[src/rtl/down_counter_3bit_pkg.sv]
// Shared counter constants, common to the up- and down-counters so both
// agree on width, reset value and all-ones value.
package down_counter_3bit_pkg;

   localparam int          CNT_WIDTH   = 3;
   localparam logic [2:0]  CNT_RST_VAL = 3'b000;
   localparam logic [2:0]  CNT_MAX     = 3'b111;

endpackage : down_counter_3bit_pkg

[src/rtl/down_counter_3bit_full_subtractor.sv]
// One-bit gate-level full subtractor: diff = a - b - bin, bout on borrow.
// XOR is built in two stages from not/and/or, mirroring the adder cell.
module full_subtractor (
   input  logic a,
   input  logic b,
   input  logic bin,
   output logic diff,
   output logic bout
);

   logic a_n, b_n, bin_n;
   logic x1, x1_n, x1_t0, x1_t1;
   logic d_t0, d_t1;
   logic bo_t0, bo_t1, bo_t2;

   not u_not_a   (a_n, a);
   not u_not_b   (b_n, b);
   not u_not_bin (bin_n, bin);

   // first XOR stage: a ^ b
   and u_and_x0 (x1_t0, a, b_n);
   and u_and_x1 (x1_t1, a_n, b);
   or  u_or_x   (x1, x1_t0, x1_t1);
   not u_not_x1 (x1_n, x1);

   // second XOR stage: (a ^ b) ^ bin
   and u_and_d0 (d_t0, x1, bin_n);
   and u_and_d1 (d_t1, x1_n, bin);
   or  u_or_d   (diff, d_t0, d_t1);

   // borrow-out: (~a & b) | (~a & bin) | (b & bin)
   and u_and_b0 (bo_t0, a_n, b);
   and u_and_b1 (bo_t1, a_n, bin);
   and u_and_b2 (bo_t2, b, bin);
   or  u_or_bo  (bout, bo_t0, bo_t1, bo_t2);

endmodule : full_subtractor

[src/rtl/down_counter_3bit.sv]
// Loadable down-counter with zero flag and registered underflow pulse.
// Decrement comes from a ripple chain of full subtractors whose borrow-in
// at bit 0 is the enable, so the MSB borrow-out is the underflow attempt.
module down_counter_3bit
   import down_counter_3bit_pkg::*;
#(
   parameter int WIDTH = CNT_WIDTH,
   parameter bit WRAP  = 1'b1
) (
   input  logic             clk,
   input  logic             rst,
   input  logic             en,
   input  logic             load,
   input  logic [WIDTH-1:0] load_val,
   output logic [WIDTH-1:0] count,
   output logic             zero,
   output logic             uflow
);

   logic [WIDTH-1:0] count_q, count_d;
   logic             uflow_q, uflow_d;
   logic [WIDTH-1:0] dec;
   logic [WIDTH:0]   borrow;
   logic [WIDTH-1:0] or_chain;
   logic             underflow;

   assign borrow[0] = en;

   for (genvar i = 0; i < WIDTH; i++) begin : g_sub
      full_subtractor u_fs (
         .a    (count_q[i]),
         .b    (1'b0),
         .bin  (borrow[i]),
         .diff (dec[i]),
         .bout (borrow[i+1])
      );
   end

   assign underflow = borrow[WIDTH];

   // zero detect as an OR chain followed by an inverter (a wide NOR)
   assign or_chain[0] = count_q[0];
   for (genvar i = 1; i < WIDTH; i++) begin : g_zero
      or u_or_z (or_chain[i], or_chain[i-1], count_q[i]);
   end
   not u_not_z (zero, or_chain[WIDTH-1]);

   // next-state selection: load beats enable; enable=0 makes dec == count_q
   always_comb begin
      count_d = count_q;
      uflow_d = 1'b0;
      if (load) begin
         count_d = load_val;
      end else if (en) begin
         uflow_d = underflow;
         if (underflow && !WRAP) begin
            count_d = count_q;
         end else begin
            count_d = dec;
         end
      end
   end

   // state register with synchronous reset taking precedence over everything
   always_ff @(posedge clk) begin
      if (rst) begin
         count_q <= WIDTH'(CNT_RST_VAL);
         uflow_q <= 1'b0;
      end else begin
         count_q <= count_d;
         uflow_q <= uflow_d;
      end
   end

   assign count = count_q;
   assign uflow = uflow_q;

endmodule : down_counter_3bit

[config.mk]
export PLATFORM = asap7
export DESIGN_NAME = down_counter_3bit
export DESIGN_NICKNAME = d
export VERILOG_FILES = /design/src/rtl/down_counter_3bit_pkg.sv /design/src/rtl/down_counter_3bit_full_subtractor.sv /design/src/rtl/down_counter_3bit.sv
export SDC_FILE = /design/constraint.sdc
export NUM_CORES = 1
export LEC_CHECK = 0
export BUFFER_PORTS_ARGS = -buffer_cell BUFx2_ASAP7_75t_R
export CAP_MARGIN = 20
export CORE_AREA = 1 1 5.1 5.3
export CORNER = TC
export DETAILED_ROUTE_END_ITERATION = 8
export DIE_AREA = 0 0 6.1 6.3
export PLACE_DENSITY_LB_ADDON = 0.15
export SLEW_MARGIN = 20
export SYNTH_ARGS = -nofsm -noshare
export SYNTH_HDL_FRONTEND = slang
export SYNTH_HIERARCHICAL = 1
export SYNTH_MINIMUM_KEEP_SIZE = 0
export SYNTH_SLANG_ARGS = --single-unit
[constraint.sdc]
# times in ps, capacitances in fF
create_clock -name clk -period 390 [get_ports clk]
set_clock_uncertainty 20 [all_clocks]
set_input_delay 97.5 -clock clk [delete_from_list [all_inputs] [get_ports clk]]
set_output_delay 97.5 -clock clk [all_outputs]
set_load 1 [all_outputs]
==> reports/metrics.cfg <==
[grt]
grt_max_degree = 8
grt.total_usage = 0.02521
grt_overflow_total = 0
grt_pass1_wl_um = 116
grt_pass1_vias = 320

[status]
status = finished clean

[setup_path]
cp.required_ps = 398
path_buf_inv = 4
crit_path_end_kind = register
critPathMaxFanout = 3
worst-setup-path-type = register to register
critical-path-top-delay-family = adder cells
cp-start-kind = register
critical_path.slowest_cell = DFFHQNx1
critical_path_arrival_ps = 347
crit_chain = INVx1 -> INVx3 -> FAx1 -> INVx3 -> FAx1 -> INVx3 -> FAx1 -> AND2x2 -> OR3x1 -> OA211x2
critical_path.max_stage_delay_ps = 58

[detailed_routing]
via_count = 309
via_per_inst = 3.815
drc = 0
firstDrtPassIters = 1
route.antenna.remaining_nets = 0
routed_wire_length_um = 62
drt_first_iter_violations = 0
routed_wire_length_per_instance_um = 0.7654

[power_and_ir_drop]
power.clock.fraction = 0.300
net-switching-power_mw = 0.01174
comb_power_share = 0.349
p_total_mw = 0.04057
share_seq_of_total_power = 0.351
cellLeakagePower_nw = 4.176
cell_internal_power_mw = 0.02883
vdd_ir_drop_max_uv = 835.5
power_density_nw_per_um2 = 6770
switching_share_of_total_power = 0.2893

[sta]
slew_margin_rel = 0.8368
maximum_achievable_frequency_ghz = 2.947
timing.final.max_slew_violations = 0
post-route-worst-setup-slack_ps = 50.66
post-route-period-util = 0.8701
hold_slack_ps = 74.45
setup_viol_count_final = 0
timing_worst_slew_pin_value_ps = 52.22
finalWorstPathRequiredPeriod_ps = 339.3
finalSetupTns_ps = 0
rsz0062_at_grt = no
hold_viol = 0

[layout]
final_cell_count_no_fill = 81
most_common_cell_after_layout_fill_and_taps_aside = BUFx2
finalNetCount = 63
layout_common_cells = BUFx2 (14), INVx1 (6), INVx3 (6)
flow.area_growth_from_synthesis_pct = 47.31
ant_cells = 0
final_area_um2 = 5.992
final_core_utilization = 0.3653
drive_above_1_share = 0.5490

[cts]
clk_root_buffer_cell = BUFx2
worst_skew_pair.late_latency_ps = 34
htree_num_levels = 1
clockBufferDepth = 2
cts.sink_count = 4
cts_tree = done
cts.repair_timing.setup_buffer_count = 0
post_cts_hold_buffer_count = 0
cts_buffers = 3
clkSlewWorstSetupHoldPaths_ps = 9
cts_resized = 0

[floorplan]
ioPinCount = 12
initial_utilization = 0.2480
total_number_of_placement_rows = 15
die_height_um = 6.300
dieArea_um2 = 38.43
fp.dieW_um = 6.100
fp.coreArea_um2 = 16.40

[synth]
dominant_combinational_cell_family_by_area_after_synthesis = simple AND/OR/NAND/NOR gates
synth-compound-area-share = 0.08602
synthesis.yosys.warnings = 35
yosys.area_share.simple = 0.2581
yosys_register_bits = 4
parity_gate_share_of_the_synthesized_area_counting_xor_and_xnor_cells = 0
postSynthAreaPerCell_um2 = 0.1162
synth_seq_area_share = 0.2867
netlist-cell-type-count = 13
cell_area_after_synthesis_um2 = 4.068
gate_count_after_technology_mapping = 35
yosys.area_share.adder = 0.1505

[placed_design]
postPlaceCellArea_um2 = 5.774
place_ws_ps = 23.89
globalplace.congestion = 0.4599
i_o_buffers = 11
dp_hpwl_um = 59.10
dpl.cell_count = 78

[worst_hold_path]
hold_path_class = input port to register

[run]
drv_cap = 0

[cell families after synthesis]
group           Yosys count
buf+inv                  13
simple gates             11
flops                     4
compound gates            3
fa+ha+maj                 3
other cells               1
[cell usage after synthesis (all sizes together)]
library cell / instances / area, µm²
TIELO: 1 / 0.04374
FA: 3 / 0.6124
OR3: 3 / 0.2624
AND3: 1 / 0.08748
DFFHQN: 4 / 1.166
OA211: 3 / 0.3499
AND2: 3 / 0.3208
NOR2: 3 / 0.2624
BUF: 1 / 0.1458
AND4: 1 / 0.1166
INV: 12 / 0.6998
[final cells by class]
| class | count | area (µm²) |
|---|---|---|
| tie cells | 3 | 0.1312 |
| well taps | 30 | 0.8748 |
| fillers | 117 | 10.41 |
| flip-flops and latches | 4 | 1.166 |
| multi-input cells | 17 | 2.012 |
| clock buffers | 3 | 0.2187 |
| inverters | 12 | 0.6998 |
| repair buffers | 12 | 0.8894 |
[flip-flops by register name (all words and copies together), names as in the netlist]
| register | flops |
|---|---|
| count | 3 |
| uflow | 1 |
[layer usage]
metal	part of all wire	global-route usage	routed length (µm)
M3	0.45	0.04475	28
M7	0	0	0
M4	0.097	0.01835	6
M2	0.34	0.04103	21
M6	0	0	0
M5	0.097	0.02176	6
[power groups by stage]
stage | combinational (mW) | sequential [mW] | clock (mW)
floorplan | 0.0111 | 0.0144 | 0
global placement | 0.0143 | 0.0145 | 0
detailed placement | 0.0143 | 0.0145 | 0
CTS | 0.0144 | 0.0142 | 0.0124
global route | 0.0150 | 0.0143 | 0.0131
finish | 0.0142 | 0.0142 | 0.0122
[path summary, 6_finish.rpt]
check	start	end	slack [ps]	cells past startpoint
worst min register to register	count[1]$_SDFFE_PP0P_	count[1]$_SDFFE_PP0P_	86	3
worst max-delay path	count[0]$_SDFFE_PP0P_	count[2]$_SDFFE_PP0P_	51	10
worst max register to register	count[0]$_SDFFE_PP0P_	count[2]$_SDFFE_PP0P_	51	10
worst min-delay path	rst	uflow$_SDFF_PP0_	74	3
[worst reg2reg max path, delay by kind of cell (launching register included)]
kind / cells / stage delay, ps
AOI/OAI and AO/OA: 1 / 35
adders and majority gates: 3 / 111
buffers and inverters: 4 / 59
DFF: 1 / 58
and+or+nand+nor: 2 / 52
Note: power is estimated with default switching activity, not from simulation.
